[src/rtl/fifo_wr_arbiter.sv]
// Round-robin write-port arbiter: grants one requester at a time for a burst of up to
// MAX_BURST beats and forwards its beats to a shared FIFO write port under w_full backpressure.
module fifo_wr_arbiter #(
    parameter int N_REQ     = 4,
    parameter int SIZE      = 4,
    parameter int MAX_BURST = 4,
    localparam int ID_W     = (N_REQ > 1) ? $clog2(N_REQ) : 1,
    localparam int BCNT_W   = $clog2(MAX_BURST + 1)
) (
    input  logic                  clk,
    input  logic                  rst,
    input  logic [N_REQ-1:0]      req_valid,
    input  logic [N_REQ*SIZE-1:0] req_data,
    output logic [N_REQ-1:0]      req_ready,
    input  logic                  w_full,
    output logic                  w_en,
    output logic [SIZE-1:0]       w_data,
    output logic [ID_W-1:0]       grant_id,
    output logic                  busy
);

    typedef enum logic {
        IDLE = 1'b0,
        XFER = 1'b1
    } state_t;

    state_t            state, state_nxt;
    logic [ID_W-1:0]   rr_ptr;
    logic [ID_W-1:0]   sel_id;
    logic [ID_W-1:0]   next_ptr;
    logic [ID_W:0]     scan_idx;
    logic              sel_found;
    logic [BCNT_W-1:0] beat_cnt;
    logic              g_valid;
    logic              beat;
    logic              last_beat;
    logic              release_grant;
    logic [SIZE-1:0]   slice [N_REQ];

    for (genvar i = 0; i < N_REQ; i++) begin : g_slice
        assign slice[i] = req_data[i*SIZE +: SIZE];
    end

    // First valid requester at or after rr_ptr, wrapping modulo N_REQ.
    always_comb begin
        sel_found = 1'b0;
        sel_id    = '0;
        scan_idx  = '0;
        for (int k = 0; k < N_REQ; k++) begin
            scan_idx = {1'b0, rr_ptr} + (ID_W+1)'(k);
            if (scan_idx >= (ID_W+1)'(N_REQ))
                scan_idx = scan_idx - (ID_W+1)'(N_REQ);
            if (!sel_found && req_valid[scan_idx[ID_W-1:0]]) begin
                sel_found = 1'b1;
                sel_id    = scan_idx[ID_W-1:0];
            end
        end
    end

    assign g_valid       = req_valid[grant_id];
    assign beat          = (state == XFER) && g_valid && !w_full;
    assign last_beat     = beat && ((beat_cnt + BCNT_W'(1)) == BCNT_W'(MAX_BURST));
    assign release_grant = (state == XFER) && (!g_valid || last_beat);
    assign next_ptr      = (grant_id == ID_W'(N_REQ - 1)) ? '0 : grant_id + ID_W'(1);
    assign busy          = (state == XFER);

    always_comb begin
        state_nxt = state;
        req_ready = '0;
        w_en      = 1'b0;
        w_data    = '0;
        case (state)
            IDLE: begin
                if (sel_found)
                    state_nxt = XFER;
            end
            XFER: begin
                req_ready[grant_id] = ~w_full;
                w_en                = beat;
                if (beat)
                    w_data = slice[grant_id];
                if (release_grant)
                    state_nxt = IDLE;
            end
            default: state_nxt = IDLE;
        endcase
    end

    always_ff @(posedge clk or posedge rst) begin
        if (rst)
            state <= IDLE;
        else
            state <= state_nxt;
    end

    // Grant bookkeeping; a stalled beat (w_full) leaves beat_cnt untouched.
    always_ff @(posedge clk or posedge rst) begin
        if (rst) begin
            rr_ptr   <= '0;
            grant_id <= '0;
            beat_cnt <= '0;
        end else begin
            if (state == IDLE && sel_found) begin
                grant_id <= sel_id;
                beat_cnt <= '0;
            end
            if (beat)
                beat_cnt <= beat_cnt + BCNT_W'(1);
            if (release_grant)
                rr_ptr <= next_ptr;
        end
    end

endmodule

[config.mk]
export PLATFORM = asap7
export DESIGN_NAME = fifo_wr_arbiter
export DESIGN_NICKNAME = d
export VERILOG_FILES = /design/src/rtl/fifo_wr_arbiter.sv
export SDC_FILE = /design/constraint.sdc
export NUM_CORES = 1
export LEC_CHECK = 0
export BUFFER_PORTS_ARGS = -buffer_cell BUFx2_ASAP7_75t_R
export CORE_ASPECT_RATIO = 1.2
export CORE_MARGIN = 0.5
export CORE_UTILIZATION = 54
export CORNER = BC
export DETAILED_ROUTE_END_ITERATION = 12
export GPL_TIMING_DRIVEN = 0
export HOLD_SLACK_MARGIN = 8.0
export PLACE_DENSITY = 0.95
export SLEW_MARGIN = 20
export SYNTH_ARGS = -nofsm -noshare
export SYNTH_HDL_FRONTEND = slang
export SYNTH_SLANG_ARGS = --single-unit
[constraint.sdc]
# times in ps, capacitances in fF
create_clock -name clk -period 470 [get_ports clk]
set_clock_uncertainty 20 [all_clocks]
set_input_delay 94 -clock clk [delete_from_list [all_inputs] [get_ports clk]]
set_output_delay 94 -clock clk [all_outputs]
set_load 0.5 [all_outputs]
==> results of run 1 <==
## final timing paths
check / end / slack [ps] / cells after the start
max: w_data[2] / 132 / 7
min: beat_cnt[2] / 24 / 1
max reg2reg: beat_cnt[0] / 271 / 6
min reg2reg: beat_cnt[2] / 24 / 1
max in group asynchronous: beat_cnt[0] / 364 / 2
min in group asynchronous: beat_cnt[2] / 56 / 2
## through the flow
stage	instance area (µm²)	power, mW	std cells	setup WS, ps
after floorplan	12.6	0.197	115	158
after global placement	16.1	0.224	186	135
after detailed placement	16.1	0.227	186	133
after CTS	16.4	0.245	189	133
after global routing	16.4	0.253	189	129
final	16.4	0.243	189	132
## critical path, stage by stage
cell	delay (ps)
BUFx2	16
AND2x4	16
AO21x1	15
AO32x1	23
BUFx6f	16
OA211x2	28
BUFx2	14
## power groups by stage
| stage | Combinational, mW | Clock [mW] | Sequential (mW) |
|---|---|---|---|
| after floorplan | 0.145 | 0 | 0.0523 |
| after global placement | 0.171 | 0 | 0.0534 |
| after detailed placement | 0.173 | 0 | 0.0541 |
| after CTS | 0.174 | 0.0171 | 0.0536 |
| after global routing | 0.180 | 0.0182 | 0.0543 |
| final | 0.173 | 0.0168 | 0.0534 |
## placed cells by master (no fill, tap or decap), types with 2 or more instances in the layout
| cell | instances |
|---|---|
| DFFASRHQNx1 | 8 |
| NOR2x1 | 10 |
| AND2x2 | 14 |
| AO32x1 | 2 |
| AND3x1 | 4 |
| BUFx2 | 39 |
| AND4x1 | 2 |
| OA21x2 | 2 |
| OR2x2 | 4 |
| INVx1 | 12 |
| TIEHIx1 | 8 |
| OAI21x1 | 7 |
| BUFx6f | 2 |
| OA211x2 | 5 |
| AO21x1 | 16 |
| NAND2x1 | 4 |
## cell families (layout without fill, tap and decap cells)
| group | count (synthesis) | after routing | share of synthesized area, % |
|---|---|---|---|
| buffers and inverters | 19 | 55 | 9.59 |
| other | 1 | 8 | 0.355 |
| flip-flops | 8 | 8 | 24.6 |
| AO/OA/AOI/OAI | 37 | 37 | 32.8 |
| AND/OR/NAND/NOR | 42 | 42 | 31.4 |
| XOR/XNOR | 1 | 1 | 1.30 |
## layer usage
metal  GRT usage, %  vias up  wire [µm]
M1                -      443          -
M2             18.1      547         75
M3             22.3       55        133
M4             3.01       16         27
M5             2.81        0          6
M6                0        0          0
M7                0        -          0
## area by class of cell
cell class | count | area, µm² | area share, %
tie | 8 | 0.350 | 2.14
sequential | 8 | 3.03 | 18.5
inverter | 13 | 0.583 | 3.57
tap | 38 | 1.11 | 6.77
buffer | 6 | 0.598 | 3.65
timing repair buffer | 33 | 2.41 | 14.7
clock buffer | 3 | 0.219 | 1.34
multi-input combinational | 80 | 8.06 | 49.3
## sequential cells by signal, indices dropped and copies added (netlist names)
register	count
beat_cnt	3
grant_id	2
rr_ptr	2
busy	1
==> summary.md, run 1 <==
| Metric | Value |
|---|---|
| Clk sink count | 8 |
| Post-synthesis sequential area ratio | between 20% and 30% |
| Overflow after GRT | 0 |
| Min Hold Slack | 24.3 ps |
| Cell internal pwr | 141 µW |
| Worst Max-Slew Pin Slew | ~49 ps |
| Cts repair resizes | 0 |
| Cell accounting for the most synthesized area | DFFASRHQNx1 |
| Core area | about 22 µm² |
| Via count | ~1.1k |
| Routed Antenna Nets | 0 |
| Hold Crit Class | reg -> reg |
| Clock Latency Late Sink | between 20 and 30 ps |
| Worst hold start | beat_cnt[2] |
| Switch share | between 40% and 50% |
| CP required | between 300 and 400 ps |
| Synth warn | 1 |
| GRT Total Usage | about a tenth |
| Post-DP HPWL | between 200 and 250 µm |
| Top-Level Pins | 35 |
| NetSw | 102 µW |
| Synthesis-stage register bit count | 8 |
| Clock power share | between 6 and 7% |
| Initial DRC count | 30 |
| Die Area | 33.4 µm² |
| Global-route wire length before repair | 394 µm |
| R2r startpoint | busy |
| Final Net Count | between 150 and 200 |
| Residual DRC count | 0 |
| Starting Density | a little under three fifths |
| Total number of H-tree levels | 1 |
| Post-synth top area share | between 20% and 30% |
| CTS tree | done |
| FILL cells | ~140 |
| Avg Inst Size Synth | between 0.1 and 0.15 µm² |
| Fin Setup TNS | 0 ps |
| Max Slew Vio Count | 0 |
| Die Wd | between 5 and 6 µm |
| WL/cell | roughly 1.3 µm |
| Max-cap violations | 0 |
| Post-CTS Hold Fix Bufs | 0 |
| Unrepaired setup endpoints after global routing | no |
| Root Driver | BUFx2 |
| Largest cells by area after synthesis | DFFASRHQNx1 (25%), AO21x1 (11%), AND2x2 (9.9%) |
| Clk buf depth | 2 |
| Distinct cells, synth | 28 |
| Ant diodes | 0 |
| Critical path class | in -> out |
| Max rail drop VDD | around 5.0 mV |
| Final WL | 242 µm |
| Status | completed |
| Gate Count Post-Synth | 108 |
| Rows | 19 |
| Slew headroom | 84.8% |
| Seq pwr share | ~22% |
| I/O Buffers | 33 |
| Tcrit/Tclk final | a little under three quarters |
| Num CTS Buffers | 3 |
| Arr. time, crit path | between 200 and 250 ps |
| Vias per cell | around 5.6 |
| Syn Std Cell Area | between 10 and 15 µm² |
| Crit-path max FO | 9 |
| FFs w/ async S/R, synth | 100% |
| Post-CTS setup buffers | 0 |
| Post-layout util | between 70 and 80% |
| Pwr/cell area | approximately 15000 nW/µm² |
| Layout overhead on the synthesized area | 32.8% |
| Reg clk slew, reported paths | 11 ps |
| Hold Vio Cnt, Final | 0 |
| Final setup vio count | 0 |
| Pin count of the biggest net entering global routing | 11 |
| Vias in the first global route | 999 |
| Worst setup EP type | output pin |
| Leakage | just over 9 nW |
| Layout cell share with drive strength beyond 1 | 48.3% |
| Pre-antenna DRT Iters | 4 |
| Worst Setup Start Kind | input port |
| Critical Path Source | req_valid[1] |
| Main synth FF type | DFFASRHQNx1 |
| Leading cell type by number of instances after synthesis | AO21x1 |
| Comb pwr share | a little under three quarters |
| Final min period | 338 ps |
| Max Freq | between 2000 and 3000 MHz |
| Die height | 6.23 µm |
| Post-synth top cells | AO21x1 (16), AND2x2 (14), INVx1 (12), NOR2x1 (10), DFFASRHQNx1 (8) |
| Routability cong. | between 0.4 and 0.5 |
No activity file was read; power rests on OpenSTA's default activity.
==> run 2, diff against run 1 <==
--- a/config.mk
+++ b/config.mk
@@ -5,15 +5,16 @@
 export SDC_FILE = /design/constraint.sdc
 export NUM_CORES = 1
 export LEC_CHECK = 0
+export ABC_AREA = 1
 export BUFFER_PORTS_ARGS = -buffer_cell BUFx2_ASAP7_75t_R
 export CORE_ASPECT_RATIO = 1.2
 export CORE_MARGIN = 0.5
-export CORE_UTILIZATION = 54
+export CORE_UTILIZATION = 47
 export CORNER = BC
 export DETAILED_ROUTE_END_ITERATION = 12
 export GPL_TIMING_DRIVEN = 0
 export HOLD_SLACK_MARGIN = 8.0
-export PLACE_DENSITY = 0.95
+export PLACE_DENSITY = 0.86
 export SLEW_MARGIN = 20
 export SYNTH_ARGS = -nofsm -noshare
 export SYNTH_HDL_FRONTEND = slang
==> constraint.sdc (replaced) <==
# times in ps, capacitances in fF
create_clock -name clk -period 310 [get_ports clk]
set_clock_uncertainty 20 [all_clocks]
set_input_delay 62 -clock clk [delete_from_list [all_inputs] [get_ports clk]]
set_output_delay 62 -clock clk [all_outputs]
set_load 0.5 [all_outputs]
==> run 2 against run 1 <==
Die area up 30%. Core utilization down 10 points. Register-to-register slack worse by 180 ps. Clock power up 53%. Synthesized area up 19%. Hold slack worse by 1.5 ps. Sequential share of layout area down 2.5 points. First-iteration DRC count down 63%. Critical path depth up 2. Non-clock buffer count down 1. Largest cell class unchanged. Via count up 5.3%. Largest power group unchanged.
==> summary.md, run 2 <==
| Metric | Value |
|---|---|
| Tcrit/Tclk final | between 90 and 100% |
| Max rail drop VDD | about 12 mV |
| Gate Count Post-Synth | ~120 |
| Die Wd | between 6 and 7 µm |
| Hold Path Stages | 1 |
| Worst setup EP type | output pin |
| Ant diodes | 0 |
| Critical path class | reg -> out |
| FFs w/ async S/R, synth | between 90% and 100% |
| Worst hold start | busy |
| Pre-antenna DRT Iters | 2 |
| Routed Antenna Nets | 0 |
| Fin Setup TNS | 0 ps |
| Pin count of the biggest net entering global routing | 11 |
| Final setup vio count | 0 |
| Largest cells by area after synthesis | DFFASRHQNx1 (21%), NAND2x1 (11%), NOR2x1 (9.0%) |
| Root Driver | BUFx2 |
| Slew headroom | 84.8% |
| Avg Inst Size Synth | around 0.12 µm² |
| Post-synth top cells | NAND2x1 (18), NOR2x1 (15), OAI21x1 (11), AO22x1 (9), INVx1 (9) |
| Top-Level Pins | 35 |
| Core area | just under 30 µm² |
| Worst Setup Start Kind | flip-flop |
| Reg-to-reg slack, setup | 92 ps |
| Routability cong. | 0.473 |
| Arr. time, crit path | 204 ps |
| Layout cell share with drive strength beyond 1 | 44.2% |
| Cts repair resizes | 0 |
| R2r startpoint | rr_ptr[0] |
| Status | completed |
| CP required | roughly 230 ps |
| Synth warn | 1 |
| Post-CTS Hold Fix Bufs | 0 |
| Layout overhead on the synthesized area | 29.3% |
| Crit-path max cell delay | between 30 and 40 ps |
| Hold Crit Class | reg -> reg |
| Clk buf depth | 2 |
| Starting Density | around 49% |
| Most used cell, CP | NAND2x1 |
| Max Slew Vio Count | 0 |
| FILL cells | ~180 |
| Hold Path End | busy |
| Reg2Reg Depth | 7 |
| Commonest non-fill, non-tap cell in the layout | BUFx2 |
| Hold Vio Cnt, Final | 0 |
| Max Freq | approximately 3500 MHz |
| Clock Latency Late Sink | about 27 ps |
| Max reg flops | 3 |
| Crit Reg-Reg Endpoint | grant_id[1] |
| Global-route wire length before repair | ~460 µm |
| Vias per cell | roughly 5.4 |
| Slowest stage cell, crit path | DFFASRHQNx1 |
| Residual DRC count | 0 |
| Clk sink count | 8 |
| Leading cell type by number of instances after synthesis | NAND2x1 |
| Distinct cells, synth | 26 |
| Syn Std Cell Area | between 10 and 15 µm² |
| Post-layout util | between 60% and 70% |
| Cell accounting for the most synthesized area | DFFASRHQNx1 |
| Leakage | between 10 and 15 nW |
| CTS tree | done |
| Main synth FF type | DFFASRHQNx1 |
| Via count | around 1.1k |
| Num CTS Buffers | 3 |
| Post-CTS setup buffers | 0 |
| Synthesis-stage register bit count | 8 |
| Worst path cell trace | BUFx3, INVx5, NAND2x1, AO21x1, NAND2x1, NAND2x1, INVx2, OA21x2, BUFx2 |
| Register bank with the most flops | beat_cnt |
| Post-synthesis sequential area ratio | 20.8% |
| Min Hold Slack | around 23 ps |
| Biggest regs | beat_cnt (3), grant_id (2), rr_ptr (2) |
| Most frequent cells in the layout | BUFx2 (38), NAND2x1 (18), NOR2x1 (15) |
| Total number of H-tree levels | 1 |
| GRT Total Usage | between 8 and 9% |
| Rows | 22 |
| Final min period | ~290 ps |
| Post-synth top area share | 20.8% |
| I/O Buffers | 34 |
| Final WL | 266 µm |
| Initial DRC count | 11 |
| Post-DP HPWL | between 200 and 250 µm |
| Overflow after GRT | 0 |
| Worst Max-Slew Pin Slew | just under 50 ps |
| WL/cell | roughly 1.3 µm |
| Die Area | between 40 and 50 µm² |
| Vias in the first global route | ~1.1k |
| Die height | 7.11 µm |
| Final Net Count | ~190 |
| Pwr/cell area | roughly 27000 nW/µm² |
| Reg clk slew, reported paths | 11 ps |
| Crit-path max FO | 6 |
| Unrepaired setup endpoints after global routing | no |
| Max-cap violations | 0 |
[run 2: cells by family after synthesis]
group | count (synthesis) | synth area share [%]
simple gates | 53 | 36.6
compound gates | 37 | 29.7
buf+inv | 16 | 8.18
flops | 8 | 20.8
xor+xnor | 4 | 4.39
other cells | 1 | 0.299
[run 2: metal layers]
metal	global-route usage, %	up-vias	wire length, µm
M2	15.1	581	84
M3	20.0	52	147
M7	0	-	0
M6	0	0	0
M4	2.15	14	25
M1	-	470	-
M5	2.89	0	9
[run 2: critical path: cells and delay by family (launching register included)]
family                 cells  cell delay (ps)
AO/OA/AOI/OAI              2               36
flip-flops                 1               40
AND/OR/NAND/NOR            3               37
buffers and inverters      4               61
[run 2: stage by stage]
step,std cells,setup WS (ps),area [µm²],power [mW]
finish,207,24.5,18.9,0.503
global route,207,15.7,18.9,0.524
CTS,207,23.6,18.9,0.505
detailed placement,204,41.1,18.7,0.479
global placement,204,42.7,18.7,0.474
floorplan,126,79.3,14.9,0.427
[run 2: worst max path at each step]
stage                 start   endpoint  slack (ps)
6_report        grant_id[0]  w_data[0]          24
5_1_grt         grant_id[0]  w_data[0]          16
4_1_cts         grant_id[0]  w_data[2]          24
3_5_place_dp   req_valid[1]  w_data[2]          41
3_3_place_gp   req_valid[1]  w_data[2]          43
2_1_floorplan   grant_id[0]  w_data[0]          79
[run 2: power breakdown]
group | switching (mW) | internal, mW | leakage, nW | total (mW)
logic | 0.230 | 0.170 | 9.32 | 0.400
clock network | 0.0127 | 0.0130 | 0.130 | 0.0257
registers | 0.0182 | 0.0590 | 0.887 | 0.0772
total | 0.261 | 0.242 | 10.3 | 0.503
[run 2: cell type report]
| type | instances | area [µm²] | share of cell area, % |
|---|---|---|---|
| Multi-Input combinational cell | 94 | 10.3 | 54.7 |
| Sequential cell | 8 | 3.03 | 16.0 |
| Timing Repair Buffer | 34 | 2.48 | 13.1 |
| Tap cell | 44 | 1.28 | 6.79 |
| Inverter | 12 | 0.627 | 3.32 |
| Buffer | 4 | 0.569 | 3.01 |
| Tie cell | 8 | 0.350 | 1.85 |
| Clock buffer | 3 | 0.219 | 1.16 |
==> run 3, diff against run 2 <==
--- a/config.mk
+++ b/config.mk
@@ -5,17 +5,15 @@
 export SDC_FILE = /design/constraint.sdc
 export NUM_CORES = 1
 export LEC_CHECK = 0
-export ABC_AREA = 1
 export BUFFER_PORTS_ARGS = -buffer_cell BUFx2_ASAP7_75t_R
 export CORE_ASPECT_RATIO = 1.2
 export CORE_MARGIN = 0.5
-export CORE_UTILIZATION = 47
+export CORE_UTILIZATION = 45
 export CORNER = BC
 export DETAILED_ROUTE_END_ITERATION = 12
 export GPL_TIMING_DRIVEN = 0
 export HOLD_SLACK_MARGIN = 8.0
 export PLACE_DENSITY = 0.86
-export SLEW_MARGIN = 20
 export SYNTH_ARGS = -nofsm -noshare
 export SYNTH_HDL_FRONTEND = slang
 export SYNTH_SLANG_ARGS = --single-unit
==> run 3 against run 2 <==
Critical endpoint is now w_data[2]. Critical path depth down 3. Critical path type unchanged. Flip-flop and latch count unchanged. Cell count down 6.8%. Hold slack better by 1.6 ps.
==> summary.md, run 3 (synthesis results as in run 1) <==
| Metric | Value |
|---|---|
| Slew headroom | between 80 and 90% |
| Critical path class | reg -> out |
| Final setup vio count | 0 |
| Final Net Count | ~180 |
| Biggest regs | beat_cnt (3), grant_id (2), rr_ptr (2) |
| Slowest stage cell, crit path | DFFASRHQNx1 |
| Crit-path max FO | 9 |
| Tcrit/Tclk final | 91.4% |
| Worst Max-Slew Pin Slew | 47.7 ps |
| Hold Crit Class | reg -> reg |
| Residual DRC count | 0 |
| Pre-antenna DRT Iters | 2 |
| Max-cap violations | 0 |
| Register bank with the most flops | beat_cnt |
| Die Area | 38.9 µm² |
| Clk sink count | 8 |
| Crit-path max cell delay | 51 ps |
| Top-Level Pins | 35 |
| Die Wd | between 5 and 6 µm |
| Layout cell share with drive strength beyond 1 | between 40 and 50% |
| Most frequent cells in the layout | BUFx2 (39), AO21x1 (16), AND2x2 (14) |
| Initial DRC count | 5 |
| Max Freq | 3530 MHz |
| Worst path cell trace | NOR2x1, AND2x2, AO32x1, BUFx6f, OA211x2, BUFx2 |
| Leakage | just over 9 nW |
| Worst hold start | beat_cnt[2] |
| Global-route wire length before repair | roughly 420 µm |
| Worst setup EP type | output pin |
| Unrepaired setup endpoints after global routing | no |
| I/O Buffers | 33 |
| Arr. time, crit path | a little over 200 ps |
| Total number of H-tree levels | 1 |
| Clk buf depth | 2 |
| Post-CTS setup buffers | 0 |
| Post-CTS Hold Fix Bufs | 0 |
| M2 WL | 84 µm |
| Clock Latency Late Sink | 27 ps |
| Starting Density | 46.2% |
| Final min period | 283 ps |
| Commonest non-fill, non-tap cell in the layout | BUFx2 |
| Routability cong. | just over 0.5 |
| WL/cell | about 1.2 µm |
| Final WL | about 240 µm |
| Core area | between 20 and 30 µm² |
| Num CTS Buffers | 3 |
| Status | completed |
| Max Slew Vio Count | 0 |
| R2r startpoint | grant_id[1] |
| Max reg flops | 3 |
| Pin count of the biggest net entering global routing | 11 |
| FILL cells | about 160 |
| Ant diodes | 0 |
| Die height | ~6.7 µm |
| Cts repair resizes | 0 |
| Post-layout util | about three fifths |
| Rows | 21 |
| Vias per cell | between 5 and 6 |
| M3 wire len | 127 µm |
| CP required | about 230 ps |
| GRT Total Usage | 8.17% |
| Root Driver | BUFx2 |
| Fin Setup TNS | 0 ps |
| Pwr/cell area | about 22000 nW/µm² |
| Layout overhead on the synthesized area | 33.7% |
| Overflow after GRT | 0 |
| Post-DP HPWL | a little over 200 µm |
| Vias in the first global route | about 990 |
| Worst Setup Start Kind | flip-flop |
| Routed Antenna Nets | 0 |
| Max rail drop VDD | 7.47 mV |
| Reg-to-reg slack, setup | 112 ps |
| M4 routed WL | 23 µm |
| Critical Path Source | busy |
| Hold Vio Cnt, Final | 0 |
| Via count | ~1.1k |
| Reg clk slew, reported paths | ~9.9 ps |
| CTS tree | done |
==> run 3: changes by cell type in the layout (fill, tap and decap cells not counted), sizes merged, moves of 2 or more <==
cell	delta
NAND2	-21
AO21	+10
AO22	-9
NOR2	-9
AND2	+7
OA211	+5
OR2	+5
AND3	+4
OAI21	-4
AOI21	-3
AND4	+2
AO32	+2
OA21	-2
XNOR2	-2
==> run 3: power breakdown <==
group | switching (mW) | internal, mW
Sequential | 0.0216 | 0.0595
Clock | 0.0117 | 0.0129
Combinational | 0.121 | 0.142
Total | 0.154 | 0.214
==> run 3: metal layers <==
layer	share of wire, %	track usage [%]
M6	0	0
M7	0	0
M2	35	17.3
M5	1.7	1.88
M3	53	18.1
M4	9.6	2.38
==> run 3: stage by stage <==
stage	hold WS [ps]	setup slack [ps]	std cells	power, mW	instance area, µm²
after global placement	23.5	38.4	190	0.340	16.3
after floorplan	21.7	61.5	115	0.299	12.6
after global routing	24.5	20.3	193	0.383	16.5
after detailed placement	24.0	36.8	190	0.344	16.3
after CTS	24.1	26.5	193	0.370	16.5
final	24.4	26.5	193	0.369	16.5
==> run 3: area by class of cell <==
type	count	area, µm²	area share, %
plain buffers	6	0.598	3.63
clock buffers	3	0.219	1.33
inverters	13	0.583	3.54
multi-input cells	80	8.06	48.9
flip-flops and latches	8	3.03	18.4
well taps	42	1.22	7.43
tie cells	8	0.350	2.12
repair buffers	33	2.41	14.6
==> run 3: path summary, 6_finish.rpt <==
check | to | cells after the start
max reg2reg | beat_cnt[1] | 7
max | w_data[2] | 6
min reg2reg | beat_cnt[2] | 1
max in group asynchronous | busy | 2
min in group asynchronous | grant_id[1] | 2
min | beat_cnt[2] | 1
==> run 3: worst max-delay path, delay by kind of cell, from the launching register on <==
family	cells	cell delay [ps]
DFF	1	51
and+or+nand+nor	2	40
AOI/OAI and AO/OA	2	52
buffers and inverters	2	30
